===== src/rtl/conv_ram_pkg.sv =====
// Shared constants for the convolution line RAM and its controller:
// overflow policy encodings and the depth helper.
package conv_ram_pkg;

  localparam int MODE_SAT  = 0;
  localparam int MODE_WRAP = 1;

  function automatic int depth_of(input int m);
    return 2 ** m;
  endfunction

endpackage


===== src/rtl/conv_ram_ptr.sv =====
// Write-side bookkeeping for conv_line_ram: append pointer, occupancy,
// full flag, dropped-write pulse and the write-accept decision.
module conv_ram_ptr
  import conv_ram_pkg::*;
#(
  parameter int M    = 4,
  parameter int WRAP = MODE_SAT
) (
  input  logic         clk,
  input  logic         rst,
  input  logic         clr,
  input  logic         wr,
  output logic [M-1:0] top,
  output logic [M:0]   count,
  output logic         full,
  output logic         wr_err,
  output logic         accept
);

  localparam logic [M:0] DEPTH_C = (M+1)'(depth_of(M));

  logic [M-1:0] r_top;
  logic [M:0]   r_count;
  logic         r_wr_err;
  logic         w_full;

  // Count saturates at DEPTH, so in wrap mode full stays set until clr/reset.
  assign w_full = (r_count == DEPTH_C);
  // Clear wins over write; a full buffer only takes writes in wrap mode.
  assign accept = wr && !clr && (!w_full || (WRAP == MODE_WRAP));

  // NOTE: state registers use non-blocking assignments so every flop samples
  // pre-edge values regardless of statement order.
  always_ff @(posedge clk or negedge rst) begin
    if (!rst) begin
      r_top    <= '0;
      r_count  <= '0;
      r_wr_err <= 1'b0;
    end else if (clr) begin
      r_top    <= '0;
      r_count  <= '0;
      r_wr_err <= 1'b0;
    end else begin
      r_wr_err <= wr && w_full && (WRAP == MODE_SAT);
      if (accept) begin
        r_top <= r_top + M'(1);
        if (!w_full) r_count <= r_count + (M+1)'(1);
      end
    end
  end

  assign top    = r_top;
  assign count  = r_count;
  assign full   = w_full;
  assign wr_err = r_wr_err;

endmodule


===== src/rtl/conv_line_ram.sv =====
// Append-write, random-read sample buffer with registered one-cycle reads.
// Define CONV_RAM_RDW_BYPASS_EN to return the incoming word on a read of the slot being written.
module conv_line_ram
  import conv_ram_pkg::*;
#(
  parameter int N    = 8,
  parameter int M    = 4,
  parameter int WRAP = MODE_SAT
) (
  input  logic         clk,
  input  logic         rst,
  input  logic         clr,
  input  logic         wr,
  input  logic [N-1:0] datain,
  input  logic         rd,
  input  logic [M-1:0] adr,
  output logic [N-1:0] dataout,
  output logic         rd_valid,
  output logic [M:0]   count,
  output logic         full,
  output logic         wr_err
);

  localparam int DEPTH = depth_of(M);

  logic [N-1:0] r_mem [DEPTH];
  logic [N-1:0] r_dataout;
  logic         r_rd_valid;
  logic [M-1:0] w_top;
  logic         w_accept;
  logic [N-1:0] w_rd_data;

  conv_ram_ptr #(
    .M    (M),
    .WRAP (WRAP)
  ) u_ptr (
    .clk    (clk),
    .rst    (rst),
    .clr    (clr),
    .wr     (wr),
    .top    (w_top),
    .count  (count),
    .full   (full),
    .wr_err (wr_err),
    .accept (w_accept)
  );

  // NOTE: the storage array has no reset so it maps onto plain RAM; unwritten
  // words read back as X.
  always_ff @(posedge clk) begin
    if (w_accept) r_mem[w_top] <= datain;
  end

`ifdef CONV_RAM_RDW_BYPASS_EN
  assign w_rd_data = (w_accept && (adr == w_top)) ? datain : r_mem[adr];
`else
  assign w_rd_data = r_mem[adr];
`endif

  always_ff @(posedge clk or negedge rst) begin
    if (!rst) begin
      r_dataout  <= '0;
      r_rd_valid <= 1'b0;
    end else begin
      r_rd_valid <= rd;
      if (rd) r_dataout <= w_rd_data;
    end
  end

  assign dataout  = r_dataout;
  assign rd_valid = r_rd_valid;

endmodule


===== config.mk =====
export PLATFORM = ihp-sg13g2
export DESIGN_NAME = conv_line_ram
export DESIGN_NICKNAME = d
export VERILOG_FILES = /design/src/rtl/conv_ram_pkg.sv /design/src/rtl/conv_ram_ptr.sv /design/src/rtl/conv_line_ram.sv
export SDC_FILE = /design/constraint.sdc
export NUM_CORES = 1
export LEC_CHECK = 0
export BUFFER_PORTS_ARGS = -buffer_cell sg13g2_buf_2
export CORE_MARGIN = 18
export CORE_UTILIZATION = 50
export DETAILED_ROUTE_END_ITERATION = 6
export GPL_ROUTABILITY_DRIVEN = 0
export GPL_TIMING_DRIVEN = 0
export HOLD_SLACK_MARGIN = 0.08
export PLACE_DENSITY = 0.69
export RECOVER_POWER = 50
export SLEW_MARGIN = 30
export SYNTH_ARGS = -nofsm -noshare
export SYNTH_HDL_FRONTEND = slang
export SYNTH_SLANG_ARGS = --single-unit

===== constraint.sdc =====
create_clock -name clk -period 2.59 [get_ports clk]
set_input_delay 0.3885 -clock clk [delete_from_list [all_inputs] [get_ports clk]]
set_output_delay 0.3885 -clock clk [all_outputs]
set_load 0.1 [all_outputs]

==> results of run 1 <==
==> state kept, by name, indices dropped and copies added, names as in the netlist <==
register      count
r_mem           128
dataout           8
u_ptr.count       5
u_ptr.top         4
rd_valid          1
u_ptr.wr_err      1
==> cell families (layout without fill, tap and decap cells) <==
kind of cell              after synthesis  in the layout  synth area share [%]
AOI/OAI and AO/OA                      44             44                 3.293
xor gates and xnor gates                7              7                0.8128
buffers and inverters                  58            164                 4.862
DFF                                   147            147                 57.61
muxes                                 162            162                 27.50
other                                   1            128               0.05806
and+or+nand+nor                        76             76                 5.864
==> layer usage <==
metal	share of wire [%]	up-vias	track usage (%)	wire (microns)
Metal5	0	-	0	0
Metal4	1.3	0	0	277
Metal3	46	49	13.92	10180
Metal2	53	1936	19.17	11560
Metal1	-	2229	-	-
==> report_power, final <==
part	total, mW	switching, mW	internal, mW
logic	0.407	0.217	0.189
clock network	2.65	0.801	1.84
registers	3.38	0.0638	3.31
total	6.43	1.08	5.35
==> cell usage after synthesis (5+ instances only) <==
master / instances
dfrbpq_1: 147
mux2_1: 137
buf_1: 25
mux4_1: 25
o21ai_1: 22
buf_4: 17
a21oi_1: 15
nand2_1: 15
nand2b_1: 14
nor2_1: 13
nor2b_1: 13
a22oi_1: 7
inv_1: 7
nand3_1: 5
==> cell usage in the layout, fill, tap and decap left out, drive strengths merged, types with 5 or more instances in the layout <==
master,Yosys,final
dfrbpq,147,147
buf,50,143
mux2,137,137
tiehi,1,128
mux4,25,25
o21ai,22,22
inv,8,21
nand2,16,16
a21oi,15,15
nand2b,15,15
nor2b,15,15
nor2,13,13
a22oi,7,7
nand3,5,5
==> final cells by class <==
cell class | instances | area share (%)
clock buffers | 49 | 9.896
inverters | 8 | 0.2865
plain buffers | 50 | 3.187
clock inverters | 13 | 0.4656
tie cells | 128 | 6.112
repair buffers | 44 | 2.161
flip-flops and latches | 147 | 47.38
multi-input cells | 289 | 30.51
==> metrics by stage <==
| step | setup slack, ps | instance area, sq um |
|---|---|---|
| after floorplan | 957.0 | 13420 |
| after global placement | 1073 | 13600 |
| after detailed placement | 577.4 | 13780 |
| after CTS | 971.8 | 15350 |
| after global routing | 808.4 | 15200 |
| final | 901.0 | 15200 |
==> worst max path at each step <==
stage,start,endpoint,slack [ps],depth (start not counted)
floorplan,u_ptr.count[0],r_mem[15][0],960,8
global placement,adr[2],dataout[2],1070,6
detailed placement,adr[2],dataout[5],580,7
CTS,adr[2],dataout[5],970,7
global route,u_ptr.count[0],r_mem[5][4],810,7
finish,u_ptr.count[0],full,900,4
==> critical path, delay by kind of cell (launching register included) <==
kind | cells | cell delay (ps)
buf+inv | 2 | 370
simple gates | 2 | 340
flops | 1 | 220
==> impl_metrics.py, run 1 <==
metrics = {
    "power": {
        "ir_drop_uv": 8200,
        "total_leakage_power_nw": 685.2,
        "power_mw": 6.431,
        "p_per_area_nw_per_um2": 423.1,
    },
    "synthesis": {
        "netlist.area_leader.share_pct": 57.61,
        "synth-seq-cells": 147,
        "synth.largest_area_cell": "dfrbpq_1",
        "netlist_instances": 495,
        "mappedNetlistArea_sq_um": 12500,
        "ys_warn_count": 1,
        "ys.flop_type": "dfrbpq_1",
        "yosysSeqAreaShare_pct": 57.61,
        "yosysUniqueCellTypes": 29,
        "ys_top_cells_by_area": "dfrbpq_1 58%, mux2_1 20%, mux4_1 7.6%",
        "syn_area_per_cell_sq_um": 25.25,
    },
    "setup_path": {
        "cp-end-kind": "primary output",
        "crit_path_start_kind": "flip-flop",
        "r2r_start": "u_ptr.count[0]",
        "slowest_stage": "buf_2",
        "cp_max_fo": 6,
        "cp.arrival_ps": 1300,
        "r2r_slack_ps": 990,
        "slowest_delay_ps": 250,
        "r2r_cells": 7,
        "cp.required_ps": 2200,
        "r2r-end": "r_mem[2][0]",
        "path_cells": "nor4_1, nand2_1, inv_1, buf_2",
        "path_class": "flip-flop to primary output",
    },
    "global_route": {
        "track_usage_pct": 8.145,
        "grt_pass1_wl_mm": 33.75,
        "grt_pass1_vias": 4676,
        "grt_overflow": 0,
        "antenna_found_initial": 0,
        "grt_max_degree": 17,
    },
    "clock_tree": {
        "numCtsBuffers": 49,
        "cts_resized": 0,
        "cts_tree": "done",
        "postCtsSetupBuffers": 0,
        "clock_latency_ps": 370,
        "clock-sinks": 147,
        "holdBufCountCts": 0,
        "clk_pin_slew_ps": 30,
        "cts_buffer_depth": 3,
        "cts-root-buf": "buf_8",
        "htreeDepth": 5,
    },
    "floorplanning": {
        "start_util_pct": 51.23,
        "rows": 41,
        "die_h_microns": 194.1,
        "io_pins": 33,
        "core_area_sq_um": 24400,
        "fp.dieW_microns": 194.1,
        "taps": 0,
        "dieArea_sq_um": 37680,
    },
    "sta": {
        "slew_violations": 0,
        "drv_fanout": 1,
        "max_freq_mhz": 592.1,
        "fin_skew_ps": 7.431,
        "tns_ps": 0,
        "fin_crit_sh_pct": 65.21,
        "maxSlewHeadroom_pct": 82.75,
        "rsz0062_at_grt": "no",
        "hold_viol": 0,
        "tightest_slew_ps": 432.5,
        "post-route-min-period_ps": 1689,
        "finalSetupViolations": 0,
        "hold-worst-slack_ps": 136.0,
    },
    "place": {
        "dp_cells": 666,
        "hpwl_mm": 15.87,
        "place.port_buffers": 19,
    },
    "min_path": {
        "min_path_cells": 2,
        "worstHoldPathType": "input pin to flip-flop",
        "hp-start": "clr",
        "worstHoldEndpoint": "u_ptr.top[3]",
    },
    "cells_and_area": {
        "instances_no_fill": 728,
        "num-nets-final": 734,
        "seq_area_sq_um": 7201,
        "area_growth_pct": 21.58,
        "num_antenna_cells": 0,
        "multiInputGateArea_sq_um": 4638,
        "drive_gt1_share_pct": 10.30,
        "nFillCells": 1149,
        "finish.utilization_pct": 62.29,
    },
    "drt": {
        "vias": 4214,
        "wirelength_mm": 22.02,
        "first_iter_violations": 140,
        "antenna_left": 0,
        "drc": 0,
        "routedWlPerCell_microns": 30.24,
        "firstDrtPassIters": 4,
        "via_per_inst": 5.788,
    },
    "status": {
        "status": "finished, violations left",
        "violations": "fanout limit",
    },
    "run": {
        "maxCapViolations": 0,
    },
}
Note: power is estimated with default switching activity, not from simulation.
==> inputs of run 2 (changes only) <==
Clock period 2.59 ns to 1.7 ns, I/O delays scaled along.
==> run 2 against run 1 <==
Against the previous run: the flow still finishes with violations (fanout limit); worst setup slack got worse by 750 ps; first-iteration DRC count fell by 2.9%; power rose by 52%; sequential power rose by 52%; combinational power rose by 53%; cell area rose by 0.69%; cell count rose by 0.27%; sequential share of layout area fell by 0.33 points.
==> impl_metrics.py, run 2 (synthesis results as in run 1) <==
metrics = {
    "status": {
        "status": "finished, violations left",
        "violations": "fanout limit",
    },
    "floorplanning": {
        "fp.dieW_microns": 194.1,
        "rows": 41,
        "io_pins": 33,
        "die_h_microns": 194.1,
        "taps": 0,
        "dieArea_sq_um": 37680,
        "start_util_pct": 51.23,
        "core_area_sq_um": 24400,
    },
    "clock_tree": {
        "cts_tree": "done",
        "cts_resized": 0,
        "htreeDepth": 5,
        "numCtsBuffers": 49,
        "postCtsSetupBuffers": 0,
        "cts-root-buf": "buf_8",
        "cts_buffer_depth": 3,
        "clock-sinks": 147,
        "clk_pin_slew_ps": 20,
        "clock_latency_ps": 370,
    },
    "setup_path": {
        "crit_top_cell": "buf_1",
        "crit_cells": 7,
        "r2r_start": "u_ptr.count[0]",
        "cp_max_fo": 8,
        "cp.required_ps": 1940,
        "cp_top_family": "buffers and inverters",
        "r2r_slack_ps": 380,
        "r2r_cells": 7,
        "crit_path_start_kind": "input pin",
        "startpoint": "adr[2]",
        "slowest_delay_ps": 380,
        "r2r-end": "r_mem[2][0]",
        "slowest_stage": "buf_1",
        "critical_path_buf_inv_count": 4,
        "path_cells": "buf_1, buf_1, buf_1, buf_1, mux4_1, a21oi_1, o21ai_1",
        "cp.arrival_ps": 1790,
        "cp-end-kind": "flip-flop",
        "path_class": "input pin to flip-flop",
        "crit_end": "dataout[5]",
    },
    "sta": {
        "post-route-min-period_ps": 1547,
        "maxSlewHeadroom_pct": 82.76,
        "tightest_slew_ps": 432.2,
        "slew_violations": 0,
        "hold_viol": 0,
        "max_freq_mhz": 646.4,
        "finalSetupViolations": 0,
        "rsz0062_at_grt": "no",
        "fin_crit_sh_pct": 91.01,
        "drv_fanout": 1,
        "fin_skew_ps": 7.240,
    },
    "drt": {
        "wl_metal4_microns": 273,
        "drc": 0,
        "dr_wl_metal3_mm": 10.15,
        "vias": 4222,
        "firstDrtPassIters": 4,
        "wirelength_mm": 21.98,
        "routedWlPerCell_microns": 30.11,
        "via_per_inst": 5.784,
        "antenna_left": 0,
        "metal2_length_mm": 11.55,
        "first_iter_violations": 136,
    },
    "cells_and_area": {
        "num-nets-final": 736,
        "drive_gt1_share_pct": 11.37,
        "largest_reg_flops": 128,
        "finish.utilization_pct": 62.72,
        "instances_no_fill": 730,
        "nFillCells": 1144,
        "top_register": "r_mem",
        "num_antenna_cells": 0,
        "mostFrequentLayoutCells": "147 x dfrbpq_1, 137 x mux2_1, 128 x tiehi, 69 x buf_1, 36 x buf_8",
        "layout_commonest_cell": "dfrbpq_1",
        "area_growth_pct": 22.42,
    },
    "power": {
        "ir_drop_uv": 12510,
        "total_leakage_power_nw": 680.1,
        "p_per_area_nw_per_um2": 640.4,
    },
    "place": {
        "dp_cells": 666,
        "place.port_buffers": 19,
        "hpwl_mm": 15.87,
    },
    "global_route": {
        "grt_max_degree": 17,
        "grt_overflow": 0,
        "grt_pass1_wl_mm": 33.80,
        "track_usage_pct": 8.152,
        "antenna_found_initial": 0,
        "grt_pass1_vias": 4690,
    },
    "min_path": {
        "worstHoldPathType": "input pin to flip-flop",
    },
    "run": {
        "maxCapViolations": 0,
    },
}
==> run 2: cell count changes in the layout (fill, tap and decap cells not counted), sizes merged <==
cell,previous run,this run
dlygate4sd3,0,2
==> run 2: how the worst min path moves through the flow <==
stage	to	startpoint	cells past startpoint	slack, ps
global placement	r_mem[15][7]	r_mem[15][7]	1	310
global route	u_ptr.wr_err	wr	3	130
CTS	u_ptr.wr_err	wr	3	110
detailed placement	r_mem[12][7]	r_mem[12][7]	1	310
floorplan	rd_valid	rd	0	290
finish	u_ptr.wr_err	wr	3	140
==> run 2: power by group <==
group          switching (mW)  internal (mW)
Clock                    1.22           2.81
Combinational           0.333          0.289
Sequential             0.0966           5.05
Total                    1.65           8.15
==> run 2: layout make-up <==
type	count	area, sq um	area share [%]
Tie cell	128	929.0	6.070
Clock inverter	13	70.76	0.4624
Clock buffer	49	1504	9.828
Buffer	50	522.5	3.414
Timing Repair Buffer	46	357.4	2.336
Inverter	8	48.99	0.3201
Sequential cell	147	7201	47.05
Multi-Input combinational cell	289	4670	30.52
==> run 2: worst min-delay path, stage by stage <==
cell      delay [ps]
buf_2             90
nand2b_2          80
nor2_1            40
==> run 2: per-stage QoR <==
stage / setup TNS (ps) / cell area, sq um / total power [mW] / hold slack (ps) / worst slack, ps
floorplan: 0 / 13420 / 5.643 / 287.2 / 66.99
global placement: 0 / 13600 / 5.774 / 306.6 / 316.4
detailed placement: -802.2 / 13780 / 5.810 / 307.5 / -179.1
CTS: 0 / 15380 / 9.842 / 112.2 / 209.1
global route: 0 / 15300 / 10.05 / 125.1 / 89.56
finish: 0 / 15300 / 9.800 / 137.8 / 152.9
==> run 2: timing repair <==
item,in CTS,in global routing
hold buffers,2,0
hold endpoints to repair,3,0
setup endpoints to repair,0,0
==> run 2: layer usage <==
layer	part of all wire, %	track usage (%)	up-vias
Metal1	-	-	2234
Metal2	53	19.17	1941
Metal3	46	13.94	47
Metal4	1.2	0	0
Metal5	0	0	-
==> inputs of run 3 (changes only) <==
Settings changed: GPL_TIMING_DRIVEN 0 to unset.
==> run 3 against run 2 <==
Against the previous run: non-clock buffer count shrank 7; register-to-register slack lost 160 ps; combinational power shrank 2%; clock skew shrank 0.56 ps; via count shrank 0.57%; first-iteration DRC count grew 24%; critical path type is now flip-flop to primary output; cell count shrank 0.96%; cell area shrank 1.0%; highest routed layer unchanged; maximum frequency grew 1.3%; routed wire length shrank 5.9%; sequential cell count is the same; worst hold slack lost 30 ps; the flow still finishes with violations (fanout limit).
==> impl_metrics.py, run 3 (synthesis results as in run 1) <==
metrics = {
    "status": {
        "status": "finished, violations left",
        "violations": "fanout limit",
    },
    "setup_path": {
        "cp_max_fo": 6,
        "slowest_stage": "nor4_1",
        "r2r_slack_ps": 220,
        "cp.arrival_ps": 1270,
        "path_cells": "nor4_1, nand2_2, inv_4, buf_2",
        "cp-end-kind": "primary output",
        "path_class": "flip-flop to primary output",
        "r2r_cells": 7,
        "crit_path_start_kind": "flip-flop",
        "crit_end": "full",
        "slowest_delay_ps": 240,
        "r2r-end": "r_mem[14][7]",
        "r2r_start": "u_ptr.count[0]",
        "startpoint": "u_ptr.count[0]",
        "cp.required_ps": 1440,
    },
    "sta": {
        "finalSetupViolations": 0,
        "slew_violations": 0,
        "max_freq_mhz": 654.8,
        "hold-worst-slack_ps": 107.7,
        "drv_fanout": 1,
        "tns_ps": 0,
        "fin_crit_sh_pct": 89.84,
        "tightest_slew_ps": 429.0,
        "maxSlewHeadroom_pct": 82.89,
        "post-route-min-period_ps": 1527,
        "hold_viol": 0,
        "timing.final.ws_setup_ps": 172.7,
        "rsz0062_at_grt": "no",
        "fin_skew_ps": 6.684,
    },
    "floorplanning": {
        "start_util_pct": 51.23,
        "rows": 41,
        "io_pins": 33,
        "core_area_sq_um": 24400,
        "fp.dieW_microns": 194.1,
        "dieArea_sq_um": 37680,
        "taps": 0,
        "die_h_microns": 194.1,
    },
    "place": {
        "hpwl_mm": 14.47,
        "place.port_buffers": 32,
        "pre_cts_ws_ps": 278.0,
    },
    "clock_tree": {
        "cts_tree": "done",
        "cts_resized": 0,
        "clock-sinks": 147,
        "numCtsBuffers": 49,
        "cts_buffer_depth": 3,
        "cts-root-buf": "buf_8",
        "clk_pin_slew_ps": 30,
        "clock_latency_ps": 370,
        "htreeDepth": 5,
    },
    "power": {
        "power_mw": 9.787,
        "p_per_area_nw_per_um2": 645.9,
        "total_leakage_power_nw": 689.5,
        "ir_drop_uv": 14240,
    },
    "cells_and_area": {
        "finish.utilization_pct": 62.10,
        "num_antenna_cells": 0,
        "layout_commonest_cell": "dfrbpq_1",
        "drive_gt1_share_pct": 10.93,
        "top_register": "r_mem",
        "mostFrequentLayoutCells": "147 x dfrbpq_1, 137 x mux2_1, 128 x tiehi, 66 x buf_1, 34 x buf_8",
        "largest_reg_flops": 128,
        "area_growth_pct": 21.21,
        "num-nets-final": 729,
    },
    "min_path": {
        "worstHoldPathType": "input pin to flip-flop",
        "min_path_cells": 2,
    },
    "drt": {
        "routedWlPerCell_microns": 28.62,
        "wirelength_mm": 20.69,
        "antenna_left": 0,
        "drc": 0,
        "via_per_inst": 5.806,
        "vias": 4198,
        "first_iter_violations": 168,
        "firstDrtPassIters": 4,
    },
    "global_route": {
        "track_usage_pct": 7.543,
        "antenna_found_initial": 0,
        "grt_pass1_vias": 4557,
        "grt_max_degree": 17,
        "grt_overflow": 0,
        "grt_pass1_wl_mm": 31.57,
    },
    "run": {
        "maxCapViolations": 0,
    },
}
run 3: per-layer routing:
metal / up-vias / GRT usage, % / routed length [microns]
Metal1: 2230 / - / -
Metal2: 1920 / 18.10 / 11010
Metal3: 48 / 12.56 / 9421
Metal4: 0 / 0.07093 / 260
Metal5: - / 0 / 0
run 3: area by class of cell:
type	instances	area [sq um]
fill	1140	9248
sequential	147	7201
multi-input combinational	289	4674
clock buffer	49	1504
tie	128	929.0
timing repair buffer	89	723.9
clock inverter	13	70.76
inverter	8	48.99
run 3: worst min path at each step:
stage / to / start
after detailed placement: r_mem[15][2] / r_mem[15][2]
after floorplan: rd_valid / rd
after CTS: r_mem[3][2] / datain[2]
after global routing: r_mem[4][0] / datain[0]
after global placement: r_mem[10][2] / r_mem[10][2]
final: r_mem[3][2] / datain[2]
run 3: through the flow:
| step | std cells | instance area (sq um) |
|---|---|---|
| 2_1_floorplan | 622 | 13420 |
| 3_3_place_gp | 658 | 13580 |
| 3_5_place_dp | 658 | 13580 |
| 4_1_cts | 723 | 15200 |
| 5_1_grt | 723 | 15150 |
| 6_report | 723 | 15150 |
run 3: timing repair:
item	4_1_cts	5_1_grt
hold buffers	3	0
setup buffers	0	0
hold endpoints to repair	5	0
run 3: power by group:
group	internal (mW)	switching (mW)	total, mW
combinational	0.289	0.318	0.608
clock	2.81	1.22	4.03
sequential	5.05	0.0983	5.15
total	8.15	1.64	9.79
run 3: critical path, delay by kind of cell, from the launching register on:
family	cells	cell delay [ps]
DFF	1	230
buffers and inverters	2	290
and+or+nand+nor	2	380
